The PDK used here is ASAP7 with modified .lib files: the timing, capacitance and power values were changed, while the .lef, .gds and wire RC files are unchanged. All results below are for the modified .lib, and differ from what the original PDK gives.

$ cat config.mk
export PLATFORM = asap7
export DESIGN_NAME = demux_12
export DESIGN_NICKNAME = d
export VERILOG_FILES = /design/src/rtl/demux_12.sv
export SDC_FILE = /design/constraint.sdc
export NUM_CORES = 1
export LEC_CHECK = 0
export BUFFER_PORTS_ARGS = -buffer_cell BUFx3_ASAP7_75t_R
export CAP_MARGIN = 10
export CORE_UTILIZATION = 35
export CORNER = TC
export DETAILED_ROUTE_END_ITERATION = 16
export PLACE_DENSITY_LB_ADDON = 0.15
export REMOVE_ABC_BUFFERS = 1
export SYNTH_ARGS = -nofsm -noshare
export SYNTH_HDL_FRONTEND = slang
export SYNTH_SLANG_ARGS = --single-unit
export TC_NLDM_LIB_FILES = /design/modified/asap7sc7p5t_AO_RVT_TT_nldm_211120.lib /design/modified/asap7sc7p5t_INVBUF_RVT_TT_nldm_220122.lib /design/modified/asap7sc7p5t_OA_RVT_TT_nldm_211120.lib /design/modified/asap7sc7p5t_SIMPLE_RVT_TT_nldm_211120.lib /design/modified/asap7sc7p5t_SEQ_RVT_TT_nldm_220123.lib
$ cat constraint.sdc
# times in ps, capacitances in fF
create_clock -name clk -period 240 [get_ports clk]
set_input_delay 48 -clock clk [delete_from_list [all_inputs] [get_ports clk]]
set_output_delay 48 -clock clk [all_outputs]
set_load 0.5 [all_outputs]
$ cat src/rtl/demux_12.sv
// Receive-side 2:1 deinterleaver: regroups an alternating lane-0/lane-1 word
// stream into parallel pairs, flagging lane-0 words dropped by gap or resync.
module demux_12 #(
  parameter int WIDTH   = 4,
  parameter int MAX_GAP = 3,
  parameter int CNT_W   = 8
) (
  input  logic             clk,
  input  logic             reset_L,
  input  logic [WIDTH-1:0] data_in,
  input  logic             valid_in,
  input  logic             sync_in,
  output logic [WIDTH-1:0] data_0,
  output logic [WIDTH-1:0] data_1,
  output logic             valid_out,
  output logic             err_timeout,
  output logic             err_sync,
  output logic [CNT_W-1:0] pair_cnt,
  output logic             state_dbg
);

  // Handshake: no backpressure. valid_in qualifies data_in/sync_in for exactly
  // the cycle it is high; valid_out, err_timeout and err_sync are one-cycle
  // registered pulses, and data_0/data_1 hold until the next completed pair.

  localparam int GAP_W = (MAX_GAP > 1) ? $clog2(MAX_GAP) : 1;
  localparam logic [GAP_W-1:0] GAP_LAST = GAP_W'(MAX_GAP - 1);

  typedef enum logic [0:0] {
    EXP_L0 = 1'b0,
    EXP_L1 = 1'b1
  } state_t;

  state_t             state;
  logic [WIDTH-1:0]   hold;
  logic [GAP_W-1:0]   gap_cnt;

  assign state_dbg = state;

  always_ff @(posedge clk) begin
    if (reset_L) begin
      state       <= EXP_L0;
      hold        <= '0;
      gap_cnt     <= '0;
      data_0      <= '0;
      data_1      <= '0;
      valid_out   <= 1'b0;
      err_timeout <= 1'b0;
      err_sync    <= 1'b0;
      pair_cnt    <= '0;
    end else begin
      valid_out   <= 1'b0;
      err_timeout <= 1'b0;
      err_sync    <= 1'b0;
      case (state)
        EXP_L0: begin
          if (valid_in) begin
            hold    <= data_in;
            gap_cnt <= '0;
            state   <= EXP_L1;
          end
        end
        EXP_L1: begin
          if (valid_in) begin
            if (sync_in) begin
              // A sync-marked word restarts the pair; the held word is lost.
              err_sync <= 1'b1;
              hold     <= data_in;
              gap_cnt  <= '0;
            end else begin
              data_0    <= hold;
              data_1    <= data_in;
              valid_out <= 1'b1;
              pair_cnt  <= pair_cnt + 1'b1;
              state     <= EXP_L0;
            end
          end else if (gap_cnt == GAP_LAST) begin
            err_timeout <= 1'b1;
            state       <= EXP_L0;
          end else begin
            gap_cnt <= gap_cnt + 1'b1;
          end
        end
        default: state <= EXP_L0;
      endcase
    end
  end

endmodule

$ cat asap7_excerpts/config.mk
# From asap7/config.mk (excerpt)
# A value set with ?= is a default, which the design's own settings replace.
export DONT_USE_CELLS          = *x1p*_ASAP7* *xp*_ASAP7*
export DONT_USE_CELLS          += SDF* ICG*
export MIN_ROUTING_LAYER       ?= M2
export MIN_CLK_ROUTING_LAYER   ?= M4
export MAX_ROUTING_LAYER       ?= M7
$ cat asap7_excerpts/tech.lef
# From asap7/lef/asap7_tech_1x_201209.lef (excerpt)
LAYER M2
  TYPE ROUTING ;
  DIRECTION HORIZONTAL ;
  WIDTH 0.018 ;
  PITCH 0.045 0.036 ;
END M2
LAYER M3
  TYPE ROUTING ;
  DIRECTION VERTICAL ;
  PITCH 0.036 ;
  WIDTH 0.018 ;
END M3
LAYER M4
  TYPE ROUTING ;
  DIRECTION HORIZONTAL ;
  PITCH 0.048 ;
  WIDTH 0.024 ;
END M4
LAYER M5
  TYPE ROUTING ;
  DIRECTION VERTICAL ;
  PITCH 0.048 ;
  WIDTH 0.024 ;
END M5
LAYER M6
  TYPE ROUTING ;
  DIRECTION HORIZONTAL ;
  PITCH 0.064 ;
  WIDTH 0.032 ;
END M6
LAYER M7
  TYPE ROUTING ;
  DIRECTION VERTICAL ;
  PITCH 0.064 ;
  WIDTH 0.032 ;
  TYPE ROUTING ;
  DIRECTION VERTICAL ;
END M7
# From asap7/lef/asap7sc7p5t_28_R_1x_220121a.lef (excerpt)
SITE asap7sc7p5t
  CLASS CORE ;
  SIZE 0.054 BY 0.270 ;
END asap7sc7p5t
$ cat asap7_excerpts/setRC.tcl
# From asap7/setRC.tcl (excerpt)
# kohm/um and fF/um, for estimates until the routed wires are extracted.
set_layer_rc -layer M2 -resistance 4.62311E-02 -capacitance 1.84542E-01
set_layer_rc -layer M3 -resistance 3.63251E-02 -capacitance 1.53955E-01
set_layer_rc -layer M4 -resistance 2.03083E-02 -capacitance 1.89434E-01
set_layer_rc -layer M5 -resistance 1.93005E-02 -capacitance 1.71593E-01
set_layer_rc -layer M6 -resistance 1.18619E-02 -capacitance 1.76146E-01
set_layer_rc -layer M7 -resistance 1.25311E-02 -capacitance 1.47030E-01
set_wire_rc -signal -resistance 3.23151E-02 -capacitance 1.73323E-01
set_wire_rc -clock -resistance 5.13971E-02 -capacitance 1.44549E-01
$ cat asap7_excerpts/modified/cells.lib
/* modified .lib (not the original values) */
/* An excerpt, not the whole library; the values are the modified ones that the flow read. Cells:
   for some kinds of gate, the type with the most total area after synthesis (run 1). It also covers
   part of the worst setup path after synthesis (run 1). Some of that path's arcs have their delay
   table, with only the index points near the path's slews and loads. Further tables are examples,
   with their first few index points only. Units and nominal conditions, the same in each file, are
   given once. Other cells, attributes and tables are omitted. */
/* /design/modified/asap7sc7p5t_AO_RVT_TT_nldm_211120.lib (modified) */
library (asap7sc7p5t_AO_RVT_TT_nldm_211120) {
  delay_model : table_lookup;
  capacitive_load_unit (1,ff);
  leakage_power_unit : "1pW";
  time_unit : "1ps";
  voltage_unit : "1V";
  nom_voltage : 0.7;
  lu_table_template (delay_template_7x7_x1) {
    variable_1 : input_net_transition;
    variable_2 : total_output_net_capacitance;
  }
  cell (AO21x1_ASAP7_75t_R) {
    area : 0.08748;
    leakage_power () {
      value : 82.5064;
    }
    pin (Y) {
      direction : output;
      function : "(A1 * A2) + (B)";
    }
    pin (A1) {
      direction : input;
      capacitance : 0.544905;
    }
    pin (A2) {
      direction : input;
      capacitance : 0.55862;
    }
    pin (B) {
      direction : input;
      capacitance : 0.559322;
    }
  }
  cell (AO21x2_ASAP7_75t_R) {
    area : 0.10206;
    pin (Y) {
      direction : output;
      function : "(A1 * A2) + (B)";
      timing () {
        related_pin : "A1";
        timing_sense : positive_unate;
        timing_type : combinational;
        cell_fall (delay_template_7x7_x1) {
          index_1 ("5, 10, 20");
          index_2 ("1.44, 2.88");
          values ( \
            "26.4727, 30.2815", \
            "28.004, 31.7932", \
            "31.5909, 35.3761" \
          );
        }
      }
    }
    pin (A1) {
      direction : input;
      capacitance : 0.545212;
    }
    pin (A2) {
      direction : input;
      capacitance : 0.560364;
    }
    pin (B) {
      direction : input;
      capacitance : 0.560997;
    }
  }
}
/* /design/modified/asap7sc7p5t_INVBUF_RVT_TT_nldm_220122.lib (modified) */
library (asap7sc7p5t_INVBUF_RVT_TT_nldm_211120) {
  lu_table_template (delay_template_7x7_x1) {
    variable_1 : input_net_transition;
    variable_2 : total_output_net_capacitance;
  }
  power_lut_template (power_template_7x7_x1) {
    variable_1 : input_transition_time;
    variable_2 : total_output_net_capacitance;
  }
  cell (BUFx2_ASAP7_75t_R) {
    area : 0.0729;
    leakage_power () {
      value : 85.9484;
    }
    pin (Y) {
      direction : output;
      function : "A";
      internal_power () {
        related_pin : "A";
        rise_power (power_template_7x7_x1) {
          index_1 ("5, 10, 20");
          index_2 ("1.44, 2.88, 5.76");
          values ( \
            "0.208552, 0.218525, 0.227531", \
            "0.204178, 0.213323, 0.223522", \
            "0.195073, 0.200911, 0.20746" \
          );
        }
      }
    }
    pin (A) {
      direction : input;
      capacitance : 0.625106;
    }
  }
  cell (BUFx6f_ASAP7_75t_R) {
    area : 0.1458;
    pin (Y) {
      direction : output;
      function : "A";
      timing () {
        related_pin : "A";
        timing_sense : positive_unate;
        timing_type : combinational;
        cell_fall (delay_template_7x7_x1) {
          index_1 ("5, 10, 20, 40");
          index_2 ("5.76, 11.52");
          values ( \
            "13.9403, 16.8354", \
            "15.3509, 18.2518", \
            "18.0788, 20.98", \
            "22.7938, 25.7958" \
          );
        }
      }
    }
    pin (A) {
      direction : input;
      capacitance : 1.40736;
    }
  }
  cell (INVx1_ASAP7_75t_R) {
    area : 0.04374;
    leakage_power () {
      value : 41.4386;
    }
    pin (Y) {
      direction : output;
      function : "!A";
      timing () {
        related_pin : "A";
        timing_sense : negative_unate;
        timing_type : combinational;
        cell_rise (delay_template_7x7_x1) {
          index_1 ("5, 10");
          index_2 ("0.72, 1.44, 2.88");
          values ( \
            "5.80201, 8.26665, 13.0834", \
            "7.30746, 9.75736, 14.5428" \
          );
        }
      }
    }
    pin (A) {
      direction : input;
      capacitance : 0.607529;
    }
  }
}
/* /design/modified/asap7sc7p5t_OA_RVT_TT_nldm_211120.lib (modified) */
library (asap7sc7p5t_OA_RVT_TT_nldm_211120) {
  lu_table_template (delay_template_7x7_x1) {
    variable_1 : input_net_transition;
    variable_2 : total_output_net_capacitance;
  }
  power_lut_template (power_template_7x7_x1) {
    variable_1 : input_transition_time;
    variable_2 : total_output_net_capacitance;
  }
  cell (OA211x2_ASAP7_75t_R) {
    area : 0.11664;
    leakage_power () {
      value : 169.537;
    }
    pin (Y) {
      direction : output;
      function : "(A1 * B * C) + (A2 * B * C)";
      timing () {
        related_pin : "A1";
        timing_sense : positive_unate;
        timing_type : combinational;
        cell_rise (delay_template_7x7_x1) {
          index_1 ("5, 10, 20");
          index_2 ("1.44, 2.88, 5.76");
          values ( \
            "19.7974, 22.948, 28.2084", \
            "20.8577, 24.0124, 29.2665", \
            "23.1869, 26.3301, 31.5687" \
          );
        }
      }
      internal_power () {
        related_pin : "C";
        when : "(!A1 * A2 * B)";
        rise_power (power_template_7x7_x1) {
          index_1 ("5, 10");
          index_2 ("1.44, 2.88, 5.76");
          values ( \
            "0.173328, 0.179022, 0.186296", \
            "0.171513, 0.177335, 0.185108" \
          );
        }
      }
    }
    pin (A1) {
      direction : input;
      capacitance : 0.439283;
    }
    pin (A2) {
      direction : input;
      capacitance : 0.465217;
    }
    pin (B) {
      direction : input;
      capacitance : 0.354431;
    }
    pin (C) {
      direction : input;
      capacitance : 0.364009;
    }
  }
}
/* /design/modified/asap7sc7p5t_SIMPLE_RVT_TT_nldm_211120.lib (modified) */
library (asap7sc7p5t_SIMPLE_RVT_TT_nldm_211120) {
  lu_table_template (delay_template_7x7_x1) {
    variable_1 : input_net_transition;
    variable_2 : total_output_net_capacitance;
  }
  cell (AND3x1_ASAP7_75t_R) {
    area : 0.08748;
    leakage_power () {
      value : 86.6536;
    }
    pin (Y) {
      direction : output;
      function : "(A * B * C)";
      timing () {
        related_pin : "A";
        timing_sense : positive_unate;
        timing_type : combinational;
        cell_rise (delay_template_7x7_x1) {
          index_1 ("5, 10, 20");
          index_2 ("0.72, 1.44");
          values ( \
            "17.5226, 20.5485", \
            "18.5592, 21.623", \
            "20.8521, 23.8278" \
          );
        }
      }
    }
    pin (A) {
      direction : input;
      capacitance : 0.666423;
    }
    pin (B) {
      direction : input;
      capacitance : 0.624907;
    }
    pin (C) {
      direction : input;
      capacitance : 0.624088;
    }
  }
  cell (NAND2x1_ASAP7_75t_R) {
    area : 0.08748;
    leakage_power () {
      value : 75.7255;
    }
    pin (Y) {
      direction : output;
      function : "(!A) + (!B)";
      timing () {
        related_pin : "A";
        timing_sense : negative_unate;
        timing_type : combinational;
        cell_rise (delay_template_7x7_x1) {
          index_1 ("5, 10, 20");
          index_2 ("0.72, 1.44, 2.88");
          values ( \
            "10.3771, 13.3413, 19.1228", \
            "12.0925, 15.154, 20.9162", \
            "15.7507, 18.7545, 24.5881" \
          );
        }
      }
    }
    pin (A) {
      direction : input;
      capacitance : 0.831754;
    }
    pin (B) {
      direction : input;
      capacitance : 0.831878;
    }
  }
  cell (NOR2x1_ASAP7_75t_R) {
    area : 0.08748;
    leakage_power () {
      value : 78.7803;
    }
    pin (Y) {
      direction : output;
      function : "(!A * !B)";
      timing () {
        related_pin : "A";
        timing_sense : negative_unate;
        timing_type : combinational;
        cell_rise (delay_template_7x7_x1) {
          index_1 ("5, 10");
          index_2 ("0.72, 1.44, 2.88");
          values ( \
            "9.8759, 12.8614, 18.7428", \
            "11.4759, 14.4849, 20.3969" \
          );
        }
      }
    }
    pin (A) {
      direction : input;
      capacitance : 1.06144;
    }
    pin (B) {
      direction : input;
      capacitance : 1.07821;
    }
  }
  cell (OR2x6_ASAP7_75t_R) {
    area : 0.17496;
    pin (Y) {
      direction : output;
      function : "(A) + (B)";
      timing () {
        related_pin : "A";
        timing_sense : positive_unate;
        timing_type : combinational;
        cell_fall (delay_template_7x7_x1) {
          index_1 ("5, 10");
          index_2 ("2.88, 5.76, 11.52");
          values ( \
            "25.6463, 28.5447, 33.1996", \
            "27.2467, 30.2059, 34.8219" \
          );
        }
      }
    }
    pin (A) {
      direction : input;
      capacitance : 1.13877;
    }
    pin (B) {
      direction : input;
      capacitance : 1.12327;
    }
  }
  cell (OR3x1_ASAP7_75t_R) {
    area : 0.08748;
    leakage_power () {
      value : 73.102;
    }
    pin (Y) {
      direction : output;
      function : "(A) + (B) + (C)";
    }
    pin (A) {
      direction : input;
      capacitance : 0.66249;
    }
    pin (B) {
      direction : input;
      capacitance : 0.619429;
    }
    pin (C) {
      direction : input;
      capacitance : 0.61975;
    }
  }
  cell (OR4x1_ASAP7_75t_R) {
    area : 0.10206;
    pin (Y) {
      direction : output;
      function : "(A) + (B) + (C) + (D)";
      timing () {
        related_pin : "D";
        timing_sense : positive_unate;
        timing_type : combinational;
        cell_fall (delay_template_7x7_x1) {
          index_1 ("20, 40, 80");
          index_2 ("0.72, 1.44");
          values ( \
            "40.34, 44.5007", \
            "43.8204, 47.969", \
            "48.8154, 53.0936" \
          );
        }
      }
    }
    pin (A) {
      direction : input;
      capacitance : 0.667716;
    }
    pin (B) {
      direction : input;
      capacitance : 0.618078;
    }
    pin (C) {
      direction : input;
      capacitance : 0.61351;
    }
    pin (D) {
      direction : input;
      capacitance : 0.6353;
    }
  }
  cell (OR5x1_ASAP7_75t_R) {
    area : 0.11664;
    pin (Y) {
      direction : output;
      function : "(A) + (B) + (C) + (D) + (E)";
      timing () {
        related_pin : "E";
        timing_sense : positive_unate;
        timing_type : combinational;
        cell_fall (delay_template_7x7_x1) {
          index_1 ("10, 20");
          index_2 ("0.72, 1.44");
          values ( \
            "47.4607, 52.072", \
            "49.3831, 53.9997" \
          );
        }
      }
    }
    pin (A) {
      direction : input;
      capacitance : 0.57866;
    }
    pin (B) {
      direction : input;
      capacitance : 0.526027;
    }
    pin (C) {
      direction : input;
      capacitance : 0.524167;
    }
    pin (D) {
      direction : input;
      capacitance : 0.524872;
    }
    pin (E) {
      direction : input;
      capacitance : 0.566657;
    }
  }
  cell (XNOR2x2_ASAP7_75t_R) {
    area : 0.16038;
    leakage_power () {
      value : 236.537;
    }
    pin (Y) {
      direction : output;
      function : "(A * B) + (!A * !B)";
      timing () {
        related_pin : "A";
        timing_sense : positive_unate;
        timing_type : combinational;
        when : "B";
        cell_rise (delay_template_7x7_x1) {
          index_1 ("5, 10, 20");
          index_2 ("1.44, 2.88, 5.76");
          values ( \
            "18.3222, 21.4143, 26.7245", \
            "19.2882, 22.3799, 27.6912", \
            "21.1692, 24.2507, 29.5421" \
          );
        }
      }
    }
    pin (A) {
      direction : input;
      capacitance : 0.924022;
    }
    pin (B) {
      direction : input;
      capacitance : 0.893331;
    }
  }
}
/* /design/modified/asap7sc7p5t_SEQ_RVT_TT_nldm_220123.lib (modified) */
library (asap7sc7p5t_SEQ_RVT_TT_nldm_220123) {
  lu_table_template (delay_template_7x7) {
    variable_1 : input_net_transition;
    variable_2 : total_output_net_capacitance;
  }
  power_lut_template (passive_power_template_7x1) {
    variable_1 : input_transition_time;
  }
  cell (DFFHQNx1_ASAP7_75t_R) {
    area : 0.2916;
    leakage_power () {
      value : 140.14;
    }
    pin (QN) {
      direction : output;
      function : "IQN";
      timing () {
        related_pin : "CLK";
        timing_sense : non_unate;
        timing_type : rising_edge;
        cell_fall (delay_template_7x7) {
          index_1 ("5, 10");
          index_2 ("0.72, 1.44");
          values ( \
            "32.2315, 35.9467", \
            "33.4661, 37.1802" \
          );
        }
      }
    }
    pin (CLK) {
      direction : input;
      capacitance : 0.52221;
      internal_power () {
        when : "(!D * !QN)";
        fall_power (passive_power_template_7x1) {
          index_1 ("5, 10, 20");
          values ( \
            "0.745988, 0.741527, 0.733858" \
          );
        }
      }
    }
    pin (D) {
      direction : input;
      capacitance : 0.614704;
    }
    ff (IQN,IQNN) {
      clocked_on : "CLK";
      next_state : "!D";
    }
  }
}
The following results are with the modified .lib, not the original.
After elaboration in Yosys (flattened, before gate mapping) --
Index checks and enable logic that the tools add are counted.
Storage, ports and cells: flip-flop bits (word level) 26, output and inout port bits 20, word-level logic and storage cells 41, bits of input ports 8
Operators by class: $add $sub $neg 2, bitwise logic cells 3, eq/ne operators 6, reductions and logical operators 5, multiplexer cells 16
Operators with widths (number):
- 2-to-1 mux 4 bit | 3
- AND reduction 3 bit | 3
- adder 8 x 1 -> 8 bit, second input constant | 1
- 2-to-1 mux 2 bit | 4
- one-hot mux 4 bit (2 select lines) | 1
- 2-to-1 mux 1 bit | 6
- != test 2 bit, second input constant | 3
- != test 3 bit, second input constant | 2
- OR reduction 3 bit | 2
- one-hot mux 2 bit (2 select lines) | 1
- inverter 1 bit | 3
- adder 2 x 1 -> 2 bit, second input constant | 1
- equality test 2 bit, second input constant | 1
- one-hot mux 1 bit (2 select lines) | 1

Logic depth before layout (Yosys ltp) --
Gate-level depths: netlist (run 1).
depth in word-level cells 4, depth in mapped cells 6, gate-level depth less buffers 4

Worst setup path after synthesis (run 1) --
No wires, ideal clock.
kind reg-to-reg, start point register state, in the netlist state_dbg, end point register pair_cnt[6], data required time 235.8 ps, arrival time 203.3 ps, slack 32.4 ps, cell stages (with the launch flop) 6, library setup time 4.2 ps, buffers on the path 1, period minus slack after synthesis 207.6 ps, cell sequence DFFHQNx1 BUFx6f OR2x6 OR5x1 OR4x1 AO21x2
Between the ends: cells in the longest elaborated chain, start to end 1
RTL lines:
- start, declared | RTL line 34 | state_t state;
- start signal, assigned | RTL line 42 | state <= EXP_L0;
- start signal, assigned | RTL line 60 | state <= EXP_L1;
- start signal, assigned | RTL line 75 | state <= EXP_L0;
- AND reduction 3 bit (no source line)
- end signal, assigned | RTL line 74 | pair_cnt <= pair_cnt + 1'b1;
- end, declared | RTL line 18 | output logic [CNT_W-1:0] pair_cnt,
Every way passes these cells. A chain may end at the register's enable or synchronous reset.

Worst setup path in the final report (run 1) --
Same ends and word-level chain as after synthesis.

Cells and area after synthesis (run 1), for the excerpt's cell types --
Cells by type:
- DFFHQNx1 | number 26, total area 7.582 um^2
- OA211x2 | number 12, total area 1.400 um^2
- BUFx2 | number 17, total area 1.239 um^2
- INVx1 | number 24, total area 1.050 um^2
- NAND2x1 | number 11, total area 0.962 um^2
- OR3x1 | number 10, total area 0.875 um^2
- AND3x1 | number 7, total area 0.612 um^2
- NOR2x1 | number 7, total area 0.612 um^2
- XNOR2x2 | number 3, total area 0.481 um^2
- AO21x1 | number 5, total area 0.437 um^2
- OR2x6 | number 1, total area 0.175 um^2
- BUFx6f | number 1, total area 0.146 um^2
- OR5x1 | number 1, total area 0.117 um^2
- AO21x2 | number 1, total area 0.102 um^2
- OR4x1 | number 1, total area 0.102 um^2
- other types (7) | number 15, total area 1.677 um^2
- all cells | number 142, total area 17.569 um^2

Cell delays on the worst setup path before layout (run 1) --
No wires, ideal clock.
Launch: kind reg-to-reg, launch clock arrival 0.0 ps
Arcs:
- DFFHQNx1 | arc CLK to QN, edge in and out rise to fall, input transition 0.0 ps, load capacitance 1.41 fF, cell delay 34.5 ps
- BUFx6f | arc A to Y, edge in and out fall to fall, input transition 17.5 ps, load capacitance 6.60 fF, cell delay 17.8 ps
- OR2x6 | arc A to Y, edge in and out fall to fall, input transition 9.5 ps, load capacitance 3.88 fF, cell delay 28.1 ps
- OR5x1 | arc E to Y, edge in and out fall to fall, input transition 12.8 ps, load capacitance 1.26 fF, cell delay 51.4 ps
- OR4x1 | arc D to Y, edge in and out fall to fall, input transition 20.6 ps, load capacitance 1.15 fF, cell delay 42.9 ps
- AO21x2 | arc A1 to Y, edge in and out fall to fall, input transition 17.5 ps, load capacitance 0.61 fF, cell delay 28.5 ps
At the end point: arrival time 203.3 ps, data required time 235.8 ps, slack 32.4 ps

The following results are with the modified .lib, not the original.
==> results.md, run 1 <==
* Run status: completed
* Register area share after synthesis at 43.2%
* Site Rows at 25
* Drt first-iter violations at 15
* IO Pins at 28
* Unrepaired setup endpoints after global routing: no
* Pwr Density at between 10,000 and 15,000 mW/mm^2
* FF+latch count, synth at 26
* Largest net degree at the start of global routing at 16
* CTS root buf: BUFx2
* Worst Setup End Kind: register
* First-pass GRT wire length at 468 um
* Post-Syn Area at 17.6 um^2
* CTS tree: built
* Ys flop type: DFFHQNx1
* DRC violations left at 0
* Synth area leader: DFFHQNx1
* Delay of the slowest cell on the worst path at about 53 ps
* Vias in the first global route at 1,143
* Pwr Total at 0.000276 W
* Top cells by count, synth: 26 x DFFHQNx1, 24 x INVx1, 17 x BUFx2
* Worst setup margin at 38.6 ps
* Crit path arrival time at around 240 ps
* Area grow syn2layout at 17.6%
* Post-CTS sizing at 0
* Peak supply drop at slightly above 3000 uV
* Worst Path Required at 282 ps
* FFs w/ async S/R, synth at 0%
* Place WS at approximately 15 ps
* Endpoints failing hold at 0
* Most common cell in the synthesized netlist: DFFHQNx1
* Hold Crit Endpoint: gap_cnt[0]$_SDFFE_PP0P_
* Fraction of layout cells with a size suffix above 1 at between 30% and 40%
* Wirelength, routed at ~290 um
* Worst-skew pair later-pin latency at 40 ps
* Fill count at 249
* Number of buffers created by CTS at 3
* Remaining antenna violation count at 0
* Tmin final at 201 ps
* Yosys top cell area share at 43.2%
* WL/cell at 1.38 um
* First drt pass iteration count at 2
* Reg2reg path depth at 4
* Setup TNS at 0 ps
* Clk slew on worst S/H paths at 35 ps
* Reg2Reg Capture Point: pair_cnt[6]$_SDFFE_PP0P_
* CTS H-tree lvls at 1
* CP max-delay cell: OR5x1
* Worst Hold Depth at 2
* Synth unique cells at 22
* Worst Skew at 3.58 ps
* Core ar. at 47.4 um^2
* PortBufs at 27
* Worst Hold Class: in -> reg
* R2R Setup Slk at 39 ps
* Post-route clock period utilization at 83.9%
* Clk sinks at 26
* WS Path Type: reg -> reg
* Die W at between 9 and 10 um
* DP Wirelength at 220 um
* Hold buffers post-CTS at 0
* Fin nets at 167
* Max-cap violations at 0
* Total die area at 82.5 um^2
* Crit Path Max Fanout at 6
* Die H at 9.08 um
* Peak Freq at 4.97 GHz
* Cells after synthesis at 142
* Postcts setup bufs at 0
* Hold_sp: reset_L
* Drt via density at 5.29
* Via Count at 1,101
* Diode count at 0
* Synth area leaders: DFFHQNx1 43%, OA211x2 8.0%, BUFx2 7.1%, INVx1 6.0%, NAND2x1 5.5%
* Crit-path cells: OR2x6, OR5x1, OR4x1, AO21x2
* Slew Limit Fails at 0
* FF-to-FF Start: state_dbg$_SDFF_PP0_
* Lkg Pwr at 14.4 nW
* Starting Density at 37.1%
* Tot GR Track Use at between 4 and 5%
* RePlAce Congestion at 0.496
* Worst slew pin tran at 81.4 ps
* Overflow left after global routing at 0
* Largest buffer count on any clock path at 2
* Type of origin of the critical path: register
* Final Setup Violations at 0
* Warnings, synthesis at 1
* Avg Cell Area, Syn at between 0.1 and 0.15 um^2
* Worst relative slew slack at 74.6%
flip-flops by register name, indices dropped and copies added (netlist names):
signal,count
pair_cnt,8
data_0,4
hold,4
gap_cnt,2
err_sync,1
data_1,4
err_timeout,1
state_dbg,1
valid_out,1
per-stage QoR:
step | util [%] | hold slack (ps) | std cells | cell area [um^2]
6_report | 43.6 | 19.1 | 208 | 20.7
5_1_grt | 43.6 | 17.3 | 208 | 20.7
4_1_cts | 43.6 | 18.2 | 208 | 20.7
3_5_place_dp | 42.8 | 52.0 | 204 | 20.3
3_3_place_gp | 42.8 | 51.1 | 204 | 20.3
2_1_floorplan | - | 46.1 | 124 | 16.2
area by class of cell:
| cell class | instances | area, um^2 | area share, % |
|---|---|---|---|
| Clock buffer | 4 | 0.394 | 1.91 |
| Inverter | 24 | 1.05 | 5.08 |
| Multi-Input combinational cell | 74 | 7.55 | 36.6 |
| Sequential cell | 26 | 7.58 | 36.7 |
| Tap cell | 50 | 1.46 | 7.06 |
| Timing Repair Buffer | 30 | 2.62 | 12.7 |
cell usage in the layout (no fill, tap or decap), types with 4 or more instances in the layout:
master    count
BUFx3        30
DFFHQNx1     26
INVx1        24
OA211x2      12
NAND2x1      11
OR3x1        10
NOR2x1        7
AND3x1        7
AO21x1        5
AND2x2        4
worst max-delay path, delay by kind of cell, from the launching register on:
family	cells	cell delay [ps]
compound gates	1	29
flops	1	44
simple gates	3	129
per-layer routing:
metal	global-route usage [%]	vias up	routed length (um)
M1	-	483	-
M2	9.56	567	125
M3	8.78	36	131
M4	2.07	15	17
M5	1.79	0	11
M6	0	0	0
M7	0	-	0
kinds of logic after synthesis:
kind of cell,after synthesis,share of synthesized area (%)
AO/OA/AOI/OAI,24,15.5
XOR/XNOR,3,2.74
buffers and inverters,42,13.9
flip-flops,26,43.2
AND/OR/NAND/NOR,47,24.7
worst max-delay path by stage:
stage / from / endpoint / cells after the start
floorplan: state_dbg$_SDFF_PP0_ / pair_cnt[6]$_SDFFE_PP0P_ / 4
detailed placement: sync_in / pair_cnt[6]$_SDFFE_PP0P_ / 5
CTS: state_dbg$_SDFF_PP0_ / pair_cnt[6]$_SDFFE_PP0P_ / 4
finish: state_dbg$_SDFF_PP0_ / pair_cnt[6]$_SDFFE_PP0P_ / 4
global placement: sync_in / pair_cnt[6]$_SDFFE_PP0P_ / 5
global route: state_dbg$_SDFF_PP0_ / pair_cnt[6]$_SDFFE_PP0P_ / 4
where the power goes:
group / switching [W] / internal (W)
logic: 0.0000126 / 0.0000156
clock network: 0.0000407 / 0.0000324
registers: 0.00000261 / 0.000172
total: 0.0000559 / 0.000220
Power figures use the tool's default switching activity.
==> run 2: changes to the inputs <==
- ABC_AREA: unset -> 1
- clock period: 240 -> 210 ps (I/O delays scaled with it)
The following results are with the modified .lib, not the original.
==> results.md, run 2 <==
* Worst Path Required at 243 ps
* Ys flop type: DFFHQNx1
* Area grow syn2layout at 16.0%
* Peak Freq at 5.80 GHz
* Max-cap violations at 0
* R2R Setup Slk at 38 ps
* Internal at 0.000236 W
* Drt first-iter violations at 9
* First drt pass iteration count at 2
* Avg Cell Area, Syn at between 0.1 and 0.15 um^2
* Worst Setup End Kind: register
* DP Wirelength at 216 um
* Placed Cells at 213
* Stages on worst setup path at 5
* Slew Limit Fails at 0
* Crit Path Max Fanout at 11
* WS Path Type: reg -> reg
* Cells after synthesis at 145
* Core ar. at 50.4 um^2
* Largest buffer count on any clock path at 2
* Clk slew on worst S/H paths at 39 ps
* Remaining antenna violation count at 0
* Total die area at 85.4 um^2
* Commonest non-fill, non-tap cells in the layout: 30 x INVx1, 30 x BUFx3, 26 x DFFHQNx1
* Unrepaired setup endpoints after global routing: no
* Pwr Density at 14,400 mW/mm^2
* CP max-delay cell: DFFHQNx1
* Diode count at 0
* WL/cell at roughly 1.3 um
* Post-route clock period utilization at 82.1%
* IO Pins at 28
* Reg2reg path depth at 5
* FFs w/ async S/R, synth at 0%
* Synth area leader: DFFHQNx1
* Drt via density at 4.99
* FF+latch count, synth at 26
* Delay of the slowest cell on the worst path at 58 ps
* Setup TNS at 0 ps
* Worst Hold Class: in -> reg
* RePlAce Congestion at 0.486
* Largest net degree at the start of global routing at 16
* CTS tree: built
* Fill count at 261
* Warnings, synthesis at 1
* Worst setup margin at about 38 ps
* Starting Density at between 30% and 40%
* Vias in the first global route at 1,105
* Type of origin of the critical path: register
* CTS H-tree lvls at 1
* Wirelength, routed at 273 um
* WP buf/inv at 2
* Register area share after synthesis at approximately 41%
* Place WS at between 40 and 50 ps
* Worst Hold Depth at 2
* Synth area leaders: DFFHQNx1 41%, INVx1 7.2%, OAI21x1 7.0%, OA211x2 6.4%, NAND2x1 5.7%
* Die H at between 9 and 10 um
* First-pass GRT wire length at 465 um
* Post-CTS sizing at 0
* Crit path arrival time at 205 ps
* Final core occ at between 40% and 50%
* Final Setup Violations at 0
* Worst-skew pair later-pin latency at 41 ps
* Clk sinks at 26
* Number of buffers created by CTS at 3
* Synth unique cells at 25
* Top reg by flops: pair_cnt
* Hold buffers post-CTS at 0
* PortBufs at 27
* Largest register FFs at 8
* Crit-path cells: INVx6, NAND3x2, NOR2x2, OR3x1, INVx2
* Die W at between 9 and 10 um
* Fraction of layout cells with a size suffix above 1 at around two fifths
* Logic pwr share at 10.8%
* Tmin final at 172 ps
* Delay-heaviest family, CP: simple AND/OR/NAND/NOR gates
* Worst Skew at 3.57 ps
* Switching pwr at 0.0000703 W
* Via Count at around 1,100
* Seq pwr share at 65.4%
* Clock power frac at 23.8%
* DRC violations left at 0
* Final Instance Count excl. Fillers at 217
* Yosys top cell area share at 41.3%
* Run status: completed
* Top cells by count, synth: 30 x INVx1, 26 x DFFHQNx1, 12 x NAND2x1
* CTS root buf: BUFx2
* Overflow left after global routing at 0
* Post-Syn Area at 18.3 um^2
* Postcts setup bufs at 0
* Switching Share at about 23%
* Endpoints failing hold at 0
* Most common cell in the synthesized netlist: INVx1
* Site Rows at 26
* Peak supply drop at 3170 uV
* Fin nets at 174
* Lkg Pwr at 14.6 nW
* Tot GR Track Use at under 10%
* Worst relative slew slack at 76.6%
* Pwr Total at 0.000307 W
* Worst slew pin tran at approximately 75 ps
run 2: changes by cell type in the layout (fill, tap and decap cells not counted), moves of 3 or more:
cell,previous run,this run
OAI21x1,0,11
OR3x1,10,1
INVx1,24,30
AND4x1,3,0
INVx2,0,3
NOR2x2,0,3
XNOR2x2,3,0
run 2: cell families (layout without fill, tap and decap cells):
kind of cell / after synthesis / in the layout / share of synthesized area, %
buffers and inverters: 48 / 68 / 17.0
AND/OR/NAND/NOR: 42 / 42 / 24.2
AO/OA/AOI/OAI: 29 / 29 / 17.5
flip-flops: 26 / 26 / 41.3
run 2: layout make-up:
| cell class | count | area [um^2] | share of cell area [%] |
|---|---|---|---|
| repair buffers | 30 | 2.62 | 12.3 |
| well taps | 52 | 1.52 | 7.13 |
| flip-flops and latches | 26 | 7.58 | 35.6 |
| multi-input cells | 71 | 7.64 | 35.9 |
| clock buffers | 3 | 0.219 | 1.03 |
| inverters | 34 | 1.60 | 7.54 |
| clock inverters | 1 | 0.0875 | 0.411 |
run 2: final timing paths:
kind	start	end
max	state_dbg$_SDFF_PP0_	pair_cnt[0]$_SDFFE_PP0P_
min	reset_L	valid_out$_SDFF_PP0_
max reg2reg	state_dbg$_SDFF_PP0_	pair_cnt[0]$_SDFFE_PP0P_
min reg2reg	pair_cnt[4]$_SDFFE_PP0P_	pair_cnt[4]$_SDFFE_PP0P_
run 2: metrics by stage:
stage,hold WS [ps],instance area [um^2]
2_1_floorplan,42.5,16.8
3_3_place_gp,51.0,21.0
3_5_place_dp,52.3,21.0
4_1_cts,7.31,21.3
5_1_grt,6.58,21.3
6_report,7.70,21.3
run 2: power by group through the flow:
stage / registers (W) / logic (W) / clock network, W
after detailed placement: 0.000209 / 0.0000333 / 0
after CTS: 0.000201 / 0.0000335 / 0.0000750
after floorplan: 0.000209 / 0.0000202 / 0
after global routing: 0.000201 / 0.0000349 / 0.0000789
after global placement: 0.000209 / 0.0000331 / 0
final: 0.000201 / 0.0000331 / 0.0000729
run 2: routing by layer:
metal	track usage [%]	routed length [um]	share of wire [%]
M7	0	0	0
M2	9.10	115	42
M5	1.89	12	4.4
M3	7.79	124	45
M6	0	0	0
M4	1.81	20	7.3
==> run 3: changes to the inputs <==
- clock period: 210 -> 180 ps (I/O delays scaled with it)
The following results are with the modified .lib, not the original.
==> results.md, run 3 (same netlist as run 2, synthesis figures left out) <==
* Top reg by flops: pair_cnt
* Switching Share at 21.2%
* IO Pins at 28
* Postcts setup bufs at 0
* Worst setup margin at roughly 7.7 ps
* Clk slew on worst S/H paths at 37 ps
* Wirelength, routed at 282 um
* Fill count at 276
* Worst relative slew slack at 72.7%
* Vias in the first global route at 1,003
* Diode count at 0
* Die H at 9.24 um
* Worst-skew pair later-pin latency at 40 ps
* Tot GR Track Use at roughly 4.3%
* First drt pass iteration count at 3
* Worst Hold Class: in -> reg
* Worst Skew at between 3 and 4 ps
* CTS tree: built
* Drt via density at 5.01
* Largest buffer count on any clock path at 2
* WP buf/inv at 2
* Place WS at 14.1 ps
* Endpoints failing hold at 0
* Commonest non-fill, non-tap cell in the layout: INVx1
* Die W at 9.24 um
* Peak supply drop at ~3600 uV
* Pwr Density at approximately 17,000 mW/mm^2
* Total die area at 85.4 um^2
* Delay of the slowest cell on the worst path at 58 ps
* Number of buffers created by CTS at 3
* CP max-delay cell: DFFHQNx1
* Clock power frac at 26.7%
* Clk sinks at 26
* Fin nets at approximately 170
* Starting Density at ~36%
* Worst Path Required at 212 ps
* Site Rows at 26
* Core ar. at 50.4 um^2
* Seq pwr share at between 60% and 70%
* Largest register FFs at 8
* Max-cap violations at 0
* WL M4 at approximately 17 um
* WS Path Type: reg -> reg
* Slew Limit Fails at 0
* Hold buffers post-CTS at 0
* Post-CTS sizing at 0
* Remaining antenna violation count at 0
* Worst slew pin tran at between 80 and 90 ps
* Internal at 0.000294 W
* Global-route layer with the greatest usage: M2
* M3 WL at 122 um
* Overflow left after global routing at 0
* PortBufs at 27
* Final Setup Violations at 0
* WL/cell at 1.30 um
* Peak Freq at 5.80 GHz
* Worst Setup End Kind: register
* CTS root buf: BUFx2
* Post-route clock period utilization at 95.7%
* GR Layer Usage M2 at 9.89%
* M3 GRT Util at 7.31%
* Lkg Pwr at 14.7 nW
* CTS H-tree lvls at 1
* Unrepaired setup endpoints after global routing: no
* DRC violations left at 0
* Fraction of layout cells with a size suffix above 1 at 38.8%
* Area grow syn2layout at 16.8%
* Crit path arrival time at just over 200 ps
* Setup TNS at 0 ps
* Switching pwr at 0.0000790 W
* Commonest non-fill, non-tap cells in the layout: 30 x INVx1, 29 x BUFx3, 26 x DFFHQNx1
* Crit Path Max Fanout at 11
* Tmin final at about 170 ps
* Type of origin of the critical path: register
* DP Wirelength at 225 um
* M2 Wirelength at 126 um
* First-pass GRT wire length at 457 um
* Grt M4 use at between 1.5 and 2%
* RePlAce Congestion at 0.484
* Crit-path cells: INVx6, NAND3x2, NOR2x2, OR3x1, INVx2
* Via Count at 1,087
* Delay-heaviest family, CP: simple AND/OR/NAND/NOR gates
* Run status: completed
* Logic pwr share at roughly a tenth
* Largest net degree at the start of global routing at 15
* Drt first-iter violations at 7
==> run 3: final timing paths <==
kind / startpoint / endpoint / slack [ps] / cells after the start
min: reset_L / valid_out$_SDFF_PP0_ / 3 / 2
max: state_dbg$_SDFF_PP0_ / pair_cnt[0]$_SDFFE_PP0P_ / 8 / 5
max reg2reg: state_dbg$_SDFF_PP0_ / pair_cnt[0]$_SDFFE_PP0P_ / 8 / 5
min reg2reg: pair_cnt[4]$_SDFFE_PP0P_ / pair_cnt[4]$_SDFFE_PP0P_ / 50 / 1
==> run 3: layout make-up <==
type,count,area [um^2],share of cell area [%]
inverters,34,1.60,7.49
repair buffers,30,2.68,12.5
multi-input cells,71,7.64,35.7
flip-flops and latches,26,7.58,35.4
clock buffers,4,0.394,1.84
well taps,52,1.52,7.08
==> run 3: power by group through the flow <==
| stage | Clock (W) | Combinational [W] | Sequential, W |
|---|---|---|---|
| global placement | 0 | 0.0000392 | 0.000244 |
| floorplan | 0 | 0.0000236 | 0.000244 |
| finish | 0.0000994 | 0.0000393 | 0.000234 |
| CTS | 0.000101 | 0.0000397 | 0.000234 |
| global route | 0.000105 | 0.0000414 | 0.000235 |
| detailed placement | 0 | 0.0000396 | 0.000244 |
==> run 3: per-layer routing <==
| layer | part of all wire, % | up-vias |
|---|---|---|
| M7 | 0 | - |
| M1 | - | 478 |
| M6 | 0 | 0 |
| M4 | 6.0 | 20 |
| M3 | 43 | 43 |
| M2 | 45 | 546 |
| M5 | 5.3 | 0 |
==> run 3: through the flow <==
stage / util, % / power (W) / instance area [um^2] / cells / hold WS [ps]
floorplan: - / 0.000267 / 16.8 / 131 / 36.5
global placement: 41.7 / 0.000283 / 21.0 / 213 / 50.7
detailed placement: 41.7 / 0.000284 / 21.0 / 213 / 50.6
CTS: 42.5 / 0.000375 / 21.4 / 217 / 2.08
global route: 42.5 / 0.000381 / 21.4 / 217 / 0.798
finish: 42.5 / 0.000373 / 21.4 / 217 / 3.35
